`src/rtl/controller_poller_pkg.sv`:
```
// ---------------------------------------------------------------------------
// controller_pkg
// Shared definitions for the NES-style game pad poller and its consumers in
// sys_io: the width of the button word, the bit position of each button
// and the state encoding of the polling FSM.
// ---------------------------------------------------------------------------
package controller_pkg;

    // Number of bits shifted out of the pad on every transaction
    localparam int NUM_BUTTONS = 8;

    // Bit positions inside the published button word (1 = pressed)
    localparam int BTN_A      = 0;
    localparam int BTN_B      = 1;
    localparam int BTN_SELECT = 2;
    localparam int BTN_START  = 3;
    localparam int BTN_UP     = 4;
    localparam int BTN_DOWN   = 5;
    localparam int BTN_LEFT   = 6;
    localparam int BTN_RIGHT  = 7;

    // Polling FSM states
    typedef enum logic [2:0] {
        IDLE,
        LATCH,
        LOW,
        HIGH,
        DONE
    } poll_state_t;

endpackage

```
`src/rtl/controller_poller_sync_2ff.sv`:
```
// ---------------------------------------------------------------------------
// sync_2ff
// Generic two-flop synchronizer for bringing asynchronous signals into the
// clk_i domain. Both stages clear on a synchronous active-high reset.
//
// Ports:
//   clk_i  - destination clock
//   rst_i  - synchronous active-high reset
//   d_i    - asynchronous input
//   q_o    - synchronized output, two cycles of latency
// ---------------------------------------------------------------------------
module sync_2ff #(
    parameter int WIDTH = 1
) (
    input  logic             clk_i,
    input  logic             rst_i,
    input  logic [WIDTH-1:0] d_i,
    output logic [WIDTH-1:0] q_o
);

    logic [WIDTH-1:0] meta_q;
    logic [WIDTH-1:0] sync_q;

    // The first stage may go metastable; the second stage gives it a full
    // cycle to resolve before anything downstream looks at the value.
    always_ff @(posedge clk_i) begin
        if (rst_i) begin
            meta_q <= '0;
            sync_q <= '0;
        end else begin
            meta_q <= d_i;
            sync_q <= meta_q;
        end
    end

    assign q_o = sync_q;

endmodule

```
`src/rtl/controller_poller.sv`:
```
// ---------------------------------------------------------------------------
// controller_poller
// Polls an NES-style serial game pad and publishes one button word per
// transaction. A transaction pulses the pad latch for two half periods,
// then issues NUM_BUTTONS clock pulses (low half, high half), sampling the
// active-low serial data at the end of each low half. The result is
// published in a single DONE cycle together with the newly-pressed edges.
// Transactions start from a free-running poll timer or on force_poll_in.
//
// Ports:
//   clk_in          - system clock
//   rst_in          - synchronous active-high reset
//   chip_data_raw   - pad serial data, asynchronous, active-low
//   force_poll_in   - request an immediate poll (ignored while busy)
//   chip_latch_out  - pad latch, registered
//   chip_clk_out    - pad shift clock, registered, idles low
//   buttons_out     - current button state, 1 = pressed
//   pressed_out     - buttons newly pressed since the previous poll;
//                     qualify with valid_out
//   valid_out       - one-cycle strobe when a new sample is published
//   busy_out        - a transaction is in progress
// ---------------------------------------------------------------------------
module controller_poller
    import controller_pkg::*;
#(
    parameter int HALF_CYCLES = 600,
    parameter int POLL_CYCLES = 1666666
) (
    input  logic                   clk_in,
    input  logic                   rst_in,
    input  logic                   chip_data_raw,
    input  logic                   force_poll_in,
    output logic                   chip_latch_out,
    output logic                   chip_clk_out,
    output logic [NUM_BUTTONS-1:0] buttons_out,
    output logic [NUM_BUTTONS-1:0] pressed_out,
    output logic                   valid_out,
    output logic                   busy_out
);

    localparam int PHASE_W = $clog2(2 * HALF_CYCLES);
    localparam int TIMER_W = $clog2(POLL_CYCLES);

    localparam logic [PHASE_W-1:0] LATCH_LAST = PHASE_W'(2 * HALF_CYCLES - 1);
    localparam logic [PHASE_W-1:0] HALF_LAST  = PHASE_W'(HALF_CYCLES - 1);
    localparam logic [TIMER_W-1:0] TIMER_LAST = TIMER_W'(POLL_CYCLES - 1);
    localparam logic [2:0]         LAST_BIT   = 3'(NUM_BUTTONS - 1);

    poll_state_t            state_q, state_d;
    logic [PHASE_W-1:0]     phase_q, phase_d;
    logic [2:0]             bit_q, bit_d;
    logic [TIMER_W-1:0]     timer_q, timer_d;
    logic [NUM_BUTTONS-1:0] shift_q, shift_d;
    logic [NUM_BUTTONS-1:0] buttons_q, buttons_d;
    logic [NUM_BUTTONS-1:0] pressed_q, pressed_d;
    logic                   latch_q, latch_d;
    logic                   clk_q, clk_d;
    logic                   valid_q, valid_d;
    logic                   busy_q, busy_d;
    logic                   sync_data;
    logic                   trigger;

    // The pad data line is asynchronous to clk_in, so it is synchronized
    // before the FSM samples it.
    sync_2ff #(
        .WIDTH (1)
    ) u_sync (
        .clk_i (clk_in),
        .rst_i (rst_in),
        .d_i   (chip_data_raw),
        .q_o   (sync_data)
    );

    // The poll timer runs continuously, even during transactions, so the
    // poll rate stays locked to POLL_CYCLES regardless of forced polls.
    always_comb begin
        timer_d = timer_q + TIMER_W'(1);
        if (timer_q == TIMER_LAST) begin
            timer_d = '0;
        end
    end

    // A wrap and a force request in the same cycle still start only one
    // transaction because the trigger is only acted on in IDLE.
    assign trigger = (timer_q == TIMER_LAST) || force_poll_in;

    // Next-state logic. The phase counter restarts on every state change;
    // the sampled bit is captured on the last LOW cycle so the pad data has
    // had the whole low half to settle through the synchronizer. The result
    // is published on the transition into DONE so buttons_out and
    // pressed_out line up with the valid_out strobe.
    always_comb begin
        state_d   = state_q;
        phase_d   = phase_q + PHASE_W'(1);
        bit_d     = bit_q;
        shift_d   = shift_q;
        buttons_d = buttons_q;
        pressed_d = pressed_q;

        case (state_q)
            IDLE: begin
                phase_d = '0;
                if (trigger) begin
                    state_d = LATCH;
                    bit_d   = '0;
                end
            end
            LATCH: begin
                if (phase_q == LATCH_LAST) begin
                    state_d = LOW;
                    phase_d = '0;
                end
            end
            LOW: begin
                if (phase_q == HALF_LAST) begin
                    shift_d[bit_q] = ~sync_data;
                    state_d        = HIGH;
                    phase_d        = '0;
                end
            end
            HIGH: begin
                if (phase_q == HALF_LAST) begin
                    phase_d = '0;
                    bit_d   = bit_q + 3'd1;
                    if (bit_q == LAST_BIT) begin
                        state_d   = DONE;
                        buttons_d = shift_q;
                        pressed_d = shift_q & ~buttons_q;
                    end else begin
                        state_d = LOW;
                    end
                end
            end
            DONE: begin
                state_d = IDLE;
                phase_d = '0;
            end
            default: begin
                state_d = IDLE;
                phase_d = '0;
            end
        endcase
    end

    // Pad-facing and status outputs are decoded from the next state and
    // registered, so they are glitch-free and aligned with the state they
    // describe.
    always_comb begin
        latch_d = (state_d == LATCH);
        clk_d   = (state_d == HIGH);
        valid_d = (state_d == DONE);
        busy_d  = (state_d != IDLE);
    end

    // State and output registers. Reset aborts any transaction in flight
    // and returns everything to zero on the next cycle.
    always_ff @(posedge clk_in) begin
        if (rst_in) begin
            state_q   <= IDLE;
            phase_q   <= '0;
            bit_q     <= '0;
            timer_q   <= '0;
            shift_q   <= '0;
            buttons_q <= '0;
            pressed_q <= '0;
            latch_q   <= 1'b0;
            clk_q     <= 1'b0;
            valid_q   <= 1'b0;
            busy_q    <= 1'b0;
        end else begin
            state_q   <= state_d;
            phase_q   <= phase_d;
            bit_q     <= bit_d;
            timer_q   <= timer_d;
            shift_q   <= shift_d;
            buttons_q <= buttons_d;
            pressed_q <= pressed_d;
            latch_q   <= latch_d;
            clk_q     <= clk_d;
            valid_q   <= valid_d;
            busy_q    <= busy_d;
        end
    end

    assign chip_latch_out = latch_q;
    assign chip_clk_out   = clk_q;
    assign buttons_out    = buttons_q;
    assign pressed_out    = pressed_q;
    assign valid_out      = valid_q;
    assign busy_out       = busy_q;

endmodule

```
`config.mk`:
```
export PLATFORM = ihp-sg13g2
export DESIGN_NAME = controller_poller
export DESIGN_NICKNAME = d
export VERILOG_FILES = /design/src/rtl/controller_poller_pkg.sv /design/src/rtl/controller_poller_sync_2ff.sv /design/src/rtl/controller_poller.sv
export SDC_FILE = /design/constraint.sdc
export NUM_CORES = 1
export LEC_CHECK = 0
export BUFFER_PORTS_ARGS = -buffer_cell sg13g2_buf_2
export CAP_MARGIN = 30
export CORE_MARGIN = 25
export CORE_UTILIZATION = 40
export DETAILED_ROUTE_END_ITERATION = 10
export HOLD_SLACK_MARGIN = 0.06
export SLEW_MARGIN = 10
export SYNTH_ARGS = -nofsm -noshare
export SYNTH_HDL_FRONTEND = slang
export SYNTH_SLANG_ARGS = --single-unit
```
`constraint.sdc`:
```
create_clock -name clk_in -period 3.34 [get_ports clk_in]
set_input_delay 0 -clock clk_in [delete_from_list [all_inputs] [get_ports clk_in]]
set_output_delay 0 -clock clk_in [all_outputs]
set_load 0.05 [all_outputs]
```
### Word-level counts from Yosys, hierarchy flattened

Index checks and enable logic that the tools add are counted.

| word-level totals | value |
|---|---|
| register bits | 68 |
| input port bits | 4 |
| logic and storage cells | 58 |

| cells by class | value |
|---|---|
| add/subtract/negate cells | 3 |
| order comparisons | 2 |
| equality and inequality tests | 12 |
| multiplexer cells | 15 |
| bitwise gates (word level) | 3 |
| reductions and logical operators | 10 |

Operators with widths:

| operator | number |
|---|---|
| $mux W11 | 2 |
| $pmux W11 S2 | 1 |
| $add A21 B1 Y21 const B | 1 |
| $eq A21 B21 Y1 const B | 1 |
| $mux W3 | 7 |
| $pmux W3 S4 | 1 |
| $add A11 B1 Y11 const B | 1 |
| $eq A11 B10 Y1 const B | 1 |
| $eq A11 B11 Y1 const B | 1 |
| $eq A3 B2 Y1 const B | 3 |
| $and A8 B8 Y8 | 1 |
| $bwmux W8 | 1 |
| $not A8 Y8 | 1 |
| $eq A3 B1 Y1 const B | 2 |
| $eq A3 B3 Y1 const B | 2 |
| $pmux W3 S2 | 1 |
| $reduce_and A3 Y1 | 2 |
| $lt A3 B4 Y1 const B | 1 |
| $ne A2 B2 Y1 const B | 2 |
| $reduce_or A2 Y1 | 2 |
| $add A3 B1 Y3 const B | 1 |
| $demux W1 S3 | 1 |
| $ge A3 B1 Y1 const B | 1 |
| $logic_not A3 Y1 | 1 |
| 7 further kinds | 7 |

### Depth between registers and ports, before layout

Gate-level depths: netlist of the first run.

| depth | value |
|---|---|
| depth after elaboration | 5 |
| mapped depth | 7 |
| depth with buffers taken out | 5 |

### By module

A second synthesis of the first run with hierarchy kept.

| unflattened totals | value |
|---|---|
| cell total of the unflattened synthesis | 335 |
| area, all modules | 5913.0 µm² |

Modules (own cells, without submodules):

| module | instances | cells each | area an instance (µm²) |
|---|---|---|---|
| controller_poller | 1 | 330 | 5789.6 |
| sync_2ff | 1 | 5 | 123.4 |

### Worst setup path before layout of the first run

No wires, ideal clock.

| path | value |
|---|---|
| path type | flip-flop to flip-flop |
| from | register state_q[2] |
| to | register pressed_q[7], in the netlist pressed_out[7] |
| setup time | 126 ps |
| arrival | 1120 ps |
| required time | 3214 ps |
| setup slack | 2094 ps |
| stages on the path, launching flop included | 8 |
| clock period less this slack | 1246 ps |
| cell sequence | dfrbpq_1 nor2b_1 and2_1 and4_1 buf_4 buf_8 nand3b_1 a21oi_1 |

| between the ends | value |
|---|---|
| longest elaborated chain between the ends | 2 |

Ends and longest elaborated chain:

| element | RTL line | RTL |
|---|---|---|
| start, declared | controller_poller.sv:49 | `poll_state_t state_q, state_d;` |
| start signal, assigned | controller_poller.sv:171 | `state_q <= state_d;` |
| $eq A3 B2 Y1 | controller_poller.sv:100 | `case (state_q)` |
| $reduce_and A3 Y1 (no line) | n/a |  |
| end signal, assigned | controller_poller.sv:177 | `pressed_q <= pressed_d;` |
| end, declared | controller_poller.sv:55 | `logic [NUM_BUTTONS-1:0] pressed_q, pressed_d;` |

No other way between the ends.
A chain may end at the register's enable or synchronous reset.

### Worst setup path in the final report of the first run

| path | value |
|---|---|
| from | register state_q[0] |
| to | register pressed_q[6], in the netlist pressed_out[6] |

The elaborated chain is that of the path after synthesis.

==> results.cfg, run 1 <==
[routing]
drc = 0
via_per_inst = 5.47
vias = 2555
first_pass_iters = 4
wl_um = 9220
post_drt_wl_per_cell_um = 19.7
drtAntennaViolNets = 0
drt-initial-drc-count = 125

[pwr]
p_total_mw = 1.75
ir_drop_mv = 2.56
p_per_area_nw_per_um2 = 243
p_leak_nw = 502

[clock_network]
clk_path_buf_depth = 2
clock_latency_ps = 330
cts_num_sinks = 67
htree_levels = 4
cts_tree = built
postCtsSetupRepairBufs = 0
clockRootBuffer = buf_4
clk_pin_slew_ps = 30
cts_buffers = 17

[min_path]
min_path_type = reg -> reg
hold_path_depth = 1
whs_endpoint = u_sync.q_o
worstHoldStart = u_sync.meta_q

[yosys]
synth_comb_area_leader = simple AND/OR/NAND/NOR gates
synth.avg_cell_area_um2 = 17.5
ys_seq_area_share_pct = 54.7
synth_top_cell_area_share_pct = 54.7
ys.flop_type = dfrbpq_1
synth_mux_area_share_pct = 1.51
synth.distinct_cells = 33
syn_area_um2 = 6000
synth_commonest_cells = dfrbpq_1 (67), nor2_1 (50), nand2_1 (44)
ys_ff_latch = 67
post-synth-top-area-cell = dfrbpq_1
synth_simple_gate_area_share_pct = 28.5
synthTopCellsByArea = dfrbpq_1 (55%), nor2_1 (6.0%), nand2_1 (5.3%)
yosysWarningCount = 1
post-synth-top-count-cell = dfrbpq_1
synthCells = 343
synth-compound-area-share_pct = 5.20
synth-xor-area-share_pct = 7.26

[cells_and_area]
nets = 460
stdcell_area_um2 = 7200
final_layout_size_suffix_gt1_share_pct = 10.3
synthToLayoutAreaGrowth_pct = 20.0
fillers = 858
antenna_cells = 0
final_cells = 467

[timing]
finClkSkew_ps = 2.57
min_period_ps = 1570
drv_fanout = 1
tightest_slew_ps = 380
fmax_mhz = 638
fin_ws_ps = 1770
tns_ps = 0
fin_crit_sh_pct = 46.9
slew_headroom_pct = 84.8
final_hold_viol_count = 0
setup_viol = 0
slew_viol_final = 0
rsz0062_at_grt = no

[die]
core_um2 = 14700
num_tap_cells = 0
die_w_um = 172
row_count = 32
start_util_pct = 40.7
io_pins = 24
dieArea_um2 = 29700
die_y_um = 172

[worst_setup_path]
endpoint_kind = register
cp_max_fo = 8
r2r_end = pressed_out[6]
r2r_cells = 7
criticalPathCategory = reg -> reg
r2r-start = state_q[0]
arrival_ps = 1770
cp.required_ps = 3550
startpoint_type = register
reg2reg_slack_ps = 1770

[global_route]
grt_pass1_vias = 2603
grt_pass1_wl_um = 15300
grt.total_usage_pct = 4.54
antenna_found_initial = 0
grt-ovfl-total = 0
grt_max_degree = 17

[job]
cap_violations = 0

[outcome]
violations = max-fanout violations
status = finished with violations

[place]
dp_hpwl_um = 7020
placed_cell_area_um2 = 6670
place_ws_ps = 1800
place.gp.congestion = 0.468
dp_cells = 433
port_buffers = 23
## registers in the layout, indices dropped and copies added (netlist names)
| name | count |
|---|---|
| u_sync.meta_q | 1 |
| shift_q | 8 |
| bit_q | 3 |
| pressed_out | 8 |
| timer_q | 21 |
| u_sync.q_o | 1 |
| state_q | 3 |
| busy_out | 1 |
| buttons_out | 8 |
| chip_clk_out | 1 |
| chip_latch_out | 1 |
| phase_q | 11 |
## kinds of logic after synthesis
| logic type | after synthesis |
|---|---|
| simple gates | 187 |
| flops | 67 |
| compound gates | 32 |
| xor+xnor | 30 |
| buf+inv | 21 |
| mux | 5 |
| other cells | 1 |
## critical path, cell delays in order, from the launching register on
cell      delay (ps)
dfrbpq_1         260
nor2b_1          240
and2_1           190
and4_1           210
buf_1            160
buf_1            190
nand3b_1         120
a21oi_1           80
## power by group
| part | switching (mW) | internal [mW] |
|---|---|---|
| logic | 0.0305 | 0.0144 |
| registers | 0.00587 | 1.10 |
| clock network | 0.227 | 0.372 |
## per-layer routing
layer	global-route usage, %	wire length (um)
Metal4	0	210
Metal3	6.72	3820
Metal5	0	0
Metal2	12.0	5190
## cell usage in the layout (no fill, tap or decap), types with 9 or more instances in the layout
master and instances:
dfrbpq_1 67, tiehi 67, nor2_1 50, nand2_1 44, inv_1 23, a21oi_1 23
buf_2 23, xor2_1 17, nand4_1 17, buf_8 16, nand3_1 13, xnor2_1 13
buf_1 12, nand2b_1 9, nand3b_1 9
## metrics by stage
stage	hold slack, ps	util (%)
3_3_place_gp	164	45.2
4_1_cts	266	48.8
5_1_grt	280	48.8
6_report	263	48.8
3_5_place_dp	163	45.2
2_1_floorplan	90.1	-
## worst max path at each step
stage	startpoint	end	cells past startpoint
6_report	state_q[0]	pressed_out[6]	7
5_1_grt	phase_q[0]	pressed_out[6]	7
4_1_cts	phase_q[8]	pressed_out[6]	7
3_5_place_dp	phase_q[8]	pressed_out[7]	7
3_3_place_gp	phase_q[8]	pressed_out[6]	7
2_1_floorplan	state_q[2]	pressed_out[7]	7
## area by class of cell
cell class / count / area, um2 / area share (%)
tie cells: 67 / 486 / 6.76
inverters: 10 / 54.4 / 0.756
repair buffers: 39 / 361 / 5.02
multi-input cells: 254 / 2550 / 35.4
clock inverters: 13 / 70.8 / 0.983
flip-flops and latches: 67 / 3280 / 45.6
clock buffers: 17 / 392 / 5.45
## what timing repair did
action                                 4_1_cts  5_1_grt
endpoints found under the hold margin       17        0
hold buffers                                 4        0
resized for setup                            0        0
No activity file was read; power rests on OpenSTA's default activity.
==> run 2: changes to the inputs <==
--- a/config.mk
+++ b/config.mk
@@ -5,6 +5,7 @@
 export SDC_FILE = /design/constraint.sdc
 export NUM_CORES = 1
 export LEC_CHECK = 0
+export ABC_AREA = 1
 export BUFFER_PORTS_ARGS = -buffer_cell sg13g2_buf_2
 export CAP_MARGIN = 30
 export CORE_MARGIN = 25
==> constraint.sdc (replaced) <==
create_clock -name clk_in -period 1.35 [get_ports clk_in]
set_input_delay 0 -clock clk_in [delete_from_list [all_inputs] [get_ports clk_in]]
set_output_delay 0 -clock clk_in [all_outputs]
set_load 0.05 [all_outputs]
==> results.cfg, run 2 <==
[outcome]
status = finished with violations
violations = max-fanout violations, negative setup slack

[worst_setup_path]
cp_max_fo = 3
arrival_ps = 1610
cp.required_ps = 1560
r2r-start = timer_q[2]
r2r_end = timer_q[20]
reg2reg_slack_ps = -50
endpoint_kind = register
r2r_cells = 9
startpoint_type = register
criticalPathCategory = reg -> reg

[job]
cap_violations = 0

[cells_and_area]
postLayoutCoreUtil_pct = 52.7
synthToLayoutAreaGrowth_pct = 29.4
largestRegisters = timer_q (21), phase_q (11)
stdcell_area_um2 = 7290
nets = 510
final_layout_size_suffix_gt1_share_pct = 15.7
antenna_cells = 0
final_cells = 517
regMostFlops = timer_q
largest_reg_flops = 21
final_cell_mix = tiehi (67), inv_1 (64), dfrbpq_1 (63)
final_common_cell = tiehi

[clock_network]
clk_pin_slew_ps = 30
htree_levels = 4
cts_buffers = 17
clk_path_buf_depth = 2
cts_tree = built
cts_num_sinks = 67
clock_latency_ps = 330
clockRootBuffer = buf_4

[routing]
wl_metal4_um = 73
wl_metal3_um = 3980
routedLengthmetal2_um = 4630
drc = 0
vias = 2512
drt-initial-drc-count = 68
via_per_inst = 4.86
first_pass_iters = 4
drtAntennaViolNets = 0
post_drt_wl_per_cell_um = 16.8
wl_um = 8680

[place]
dp_cells = 470
port_buffers = 23
place.gp.congestion = 0.496
place_ws_ps = -11.7
placed_cell_area_um2 = 6530
dp_hpwl_um = 6460

[yosys]
yosysWarningCount = 1
synthCells = 358
post-synth-top-count-cell = dfrbpq_1
ys_ff_latch = 67
synthTopCellsByArea = dfrbpq_1 (58%), nand2_1 (7.2%), nor2_1 (5.8%)
ys_seq_area_share_pct = 58.2
syn_area_um2 = 5640
synth.distinct_cells = 22
synth_commonest_cells = dfrbpq_1 (67), nand2_1 (56), inv_1 (55)
synth_top_cell_area_share_pct = 58.2
ys.flop_type = dfrbpq_1
post-synth-top-area-cell = dfrbpq_1
synth.avg_cell_area_um2 = 15.7

[timing]
min_period_ps = 1400
setup_viol = 2
final_hold_viol_count = 0
slew_headroom_pct = 92.4
tightest_slew_ps = 189
slew_viol_final = 0
tns_ps = -61.3
finClkSkew_ps = 6.40
fin_ws_ps = -48.3
rsz0062_at_grt = yes
fin_crit_sh_pct = 104
fmax_mhz = 715
holdWs_ps = 262
drv_fanout = 1

[die]
num_tap_cells = 0
start_util_pct = 40.7
die_y_um = 169
die_w_um = 169
dieArea_um2 = 28500
row_count = 31
io_pins = 24
core_um2 = 13800

[global_route]
grt_pass1_wl_um = 14200
grt_pass1_vias = 2582
grt.total_usage_pct = 4.33
antenna_found_initial = 0
grt_max_degree = 17
grt-ovfl-total = 0

[min_path]
worstHoldStart = u_sync.meta_q
whs_endpoint = u_sync.q_o
hold_path_depth = 1
min_path_type = reg -> reg

[pwr]
p_total_mw = 4.32
ir_drop_mv = 8.87
p_per_area_nw_per_um2 = 592
p_leak_nw = 441
run 2: cell types whose count changed in the layout (fill, tap and decap cells not counted), sizes merged, moves of 5 or more:
cell	before	now
a21oi	23	35
nand2	44	56
inv	23	68
nand4	17	4
nor3	11	30
and3	7	0
buf	52	84
xor2	17	1
nor2	50	45
o21ai	4	12
xnor2	13	3
mux2	5	0
run 2: metal layers:
layer	up-vias	GRT usage, %	share of wire, %
Metal1	1449	-	-
Metal3	15	7.43	46
Metal2	1048	10.2	53
Metal4	0	0	0.84
Metal5	-	0	0
run 2: how the worst max path moves through the flow:
stage                    start          end  slack, ps
detailed placement  timer_q[0]  timer_q[20]        -10
global route        timer_q[2]  timer_q[20]       -160
finish              timer_q[2]  timer_q[20]        -50
floorplan           timer_q[0]  timer_q[20]        -90
CTS                 timer_q[0]  timer_q[20]        -40
global placement    timer_q[2]  timer_q[20]         50
run 2: cell families after synthesis:
| logic type | count (synthesis) | share of synthesized area (%) |
|---|---|---|
| other | 1 | 0.129 |
| AO/OA/AOI/OAI | 49 | 8.02 |
| XOR/XNOR | 4 | 1.03 |
| flip-flops | 67 | 58.2 |
| buffers and inverters | 63 | 6.34 |
| AND/OR/NAND/NOR | 174 | 26.2 |
run 2: final cells by class:
class / instances / area (um2)
clock buffer: 17 / 392
clock inverter: 13 / 70.8
fill: 790 / 6540
inverter: 55 / 314
multi-input combinational: 227 / 2080
sequential: 67 / 3290
tie: 67 / 486
timing repair buffer: 71 / 664
run 2: critical path, cell delays in order (launching register included):
cell	delay, ps
dfrbpq_1	180
nand3_1	120
nor3_2	110
nand4_1	160
nor3_2	120
nand4_1	180
nor3_2	140
nand3_1	140
nand2b_2	50
nor2b_2	100
run 2: timing repair:
action	in CTS	in global routing
endpoints found under the setup margin	2	51
resized for setup	1	31
cloned	0	0
hold buffers	4	0
setup buffers	2	11
endpoints found under the hold margin	17	0
pin swaps	0	9
run 2: where the power goes:
| part | internal, mW | switching [mW] |
|---|---|---|
| clock network | 0.920 | 0.568 |
| registers | 2.71 | 0.00864 |
| logic | 0.0336 | 0.0765 |
| total | 3.66 | 0.654 |
==> run 3: changes to the inputs <==
--- a/config.mk
+++ b/config.mk
@@ -5,13 +5,14 @@
 export SDC_FILE = /design/constraint.sdc
 export NUM_CORES = 1
 export LEC_CHECK = 0
-export ABC_AREA = 1
 export BUFFER_PORTS_ARGS = -buffer_cell sg13g2_buf_2
 export CAP_MARGIN = 30
 export CORE_MARGIN = 25
 export CORE_UTILIZATION = 40
+export CTS_BUF_LIST = sg13g2_buf_8 sg13g2_buf_16
 export DETAILED_ROUTE_END_ITERATION = 10
 export HOLD_SLACK_MARGIN = 0.06
+export PLACE_DENSITY = 0.67
 export SLEW_MARGIN = 10
 export SYNTH_ARGS = -nofsm -noshare
 export SYNTH_HDL_FRONTEND = slang
==> results.cfg, run 3 (synthesis gave the netlist of run 1 again) <==
[place]
port_buffers = 23
place.gp.congestion = 0.465
dp_hpwl_um = 6870

[cells_and_area]
antenna_cells = 0
fillers = 838
regMostFlops = timer_q
nets = 479
final_layout_size_suffix_gt1_share_pct = 11.3
largest_reg_flops = 21
largestRegisters = timer_q (21), phase_q (11)
final-seq-area_um2 = 3280
synthToLayoutAreaGrowth_pct = 28.8
postLayoutCoreUtil_pct = 52.4
multi_input_area_um2 = 2550
final_cell_mix = dfrbpq_1 (67), tiehi (67), nor2_1 (50)

[timing]
slew_viol_final = 0
fin_crit_sh_pct = 94.1
setup_viol = 0
min_period_ps = 1270
drv_fanout = 1
final_hold_viol_count = 0
finClkSkew_ps = 20.1
tightest_slew_ps = 281
slew_headroom_pct = 88.8
holdWs_ps = 262
fmax_mhz = 787

[job]
cap_violations = 0

[routing]
via_per_inst = 5.31
wl_metal4_um = 282
post_drt_wl_per_cell_um = 19.0
vias = 2581
drt-initial-drc-count = 114
wl_um = 9250
wl_metal3_um = 3840
top_layer = Metal4
routedLengthmetal2_um = 5130
drc = 0
first_pass_iters = 4
drtAntennaViolNets = 0

[outcome]
violations = max-fanout violations
status = finished with violations

[pwr]
sequentialPowerShare_pct = 50.9
comb_power_share_pct = 2.3
p_per_area_nw_per_um2 = 693
p_leak_nw = 478
p_int_mw = 4.55
pwr-share-clk_pct = 46.9
switching_power_mw = 0.801
ir_drop_mv = 15.4
switching_share_pct = 15.0

[global_route]
grt_pass1_vias = 2590
grt_max_degree = 17
grt-ovfl-total = 0
antenna_found_initial = 0
grt.total_usage_pct = 4.61
grt_pass1_wl_um = 15400

[die]
num_tap_cells = 0
io_pins = 24
dieArea_um2 = 29700
core_um2 = 14700
start_util_pct = 40.7
row_count = 32
die_w_um = 172
die_y_um = 172

[clock_network]
cts_num_sinks = 67
htree_levels = 4
clockRootBuffer = buf_8
clock_latency_ps = 300
clk_pin_slew_ps = 30
cts_tree = built
clk_path_buf_depth = 2
cts_buffers = 17

[worst_setup_path]
arrival_ps = 1440
endpoint = bit_q[1]
criticalPathCategory = reg -> reg
r2r_end = bit_q[1]
reg2reg_slack_ps = 80
r2r_cells = 6
r2r-start = timer_q[9]
cp.required_ps = 1520
endpoint_kind = register
cp_max_fo = 5
crit_start = timer_q[9]
startpoint_type = register

[min_path]
min_path_type = reg -> reg
[run 3: changes by cell type in the layout (fill, tap and decap cells not counted), sizes merged, moves of 7 or more]
cell   delta
buf      -13
and3      +7
xor2     +16
nand4    +13
nand2    -12
xnor2    +10
a21oi    -12
o21ai     -8
inv      -45
nor3     -19
[run 3: power by group through the flow]
stage,Clock (mW),Sequential (mW),Combinational (mW)
after floorplan,0,2.76,0.0677
after global placement,0,2.75,0.108
after detailed placement,0,2.75,0.110
after CTS,2.57,2.72,0.117
after global routing,2.65,2.72,0.137
final,2.51,2.72,0.121
[run 3: final cells by class]
type	instances	area share, %
timing repair buffer	58	6.86
tie	67	6.29
inverter	10	0.705
multi-input combinational	254	33.0
sequential	67	42.5
clock inverter	13	0.916
clock buffer	17	9.70
[run 3: how the worst min path moves through the flow]
stage	startpoint	endpoint	slack, ps	cells after the start
6_report	u_sync.meta_q	u_sync.q_o	260	1
5_1_grt	u_sync.meta_q	u_sync.q_o	280	1
3_5_place_dp	chip_data_raw	u_sync.meta_q	170	2
3_3_place_gp	chip_data_raw	u_sync.meta_q	170	2
2_1_floorplan	chip_data_raw	u_sync.meta_q	90	1
4_1_cts	rst_in	u_sync.q_o	250	3
[run 3: metrics by stage]
stage / instances / power, mW / instance area, um2 / setup slack (ps) / setup TNS [ps]
floorplan: 409 / 2.82 / 6480 / 104 / 0
global placement: 447 / 2.85 / 6770 / 83.5 / 0
detailed placement: 447 / 2.86 / 6770 / 38.0 / 0
CTS: 481 / 5.40 / 7650 / 6.76 / 0
global route: 486 / 5.51 / 7730 / -7.52 / -7.52
finish: 486 / 5.35 / 7730 / 79.6 / 0
[run 3: critical path, cell delays in order (launching register included)]
cell and delay [ps]:
dfrbpq_1 220, nand4_1 190, nor4_1 220, a21oi_1 170, o21ai_1 170, buf_2 120
a221oi_1 70
[run 3: repair_timing]
| item | 4_1_cts | 5_1_grt |
|---|---|---|
| endpoints found under the hold margin | 5 | 0 |
| resized for setup | 0 | 4 |
| setup buffers | 0 | 5 |
| hold buffers | 4 | 0 |
| endpoints found under the setup margin | 0 | 18 |
[run 3: per-layer routing]
metal	global-route usage, %	vias up
Metal5	0	-
Metal3	6.76	53
Metal2	12.2	1098
Metal4	0.108	0
Metal1	-	1430
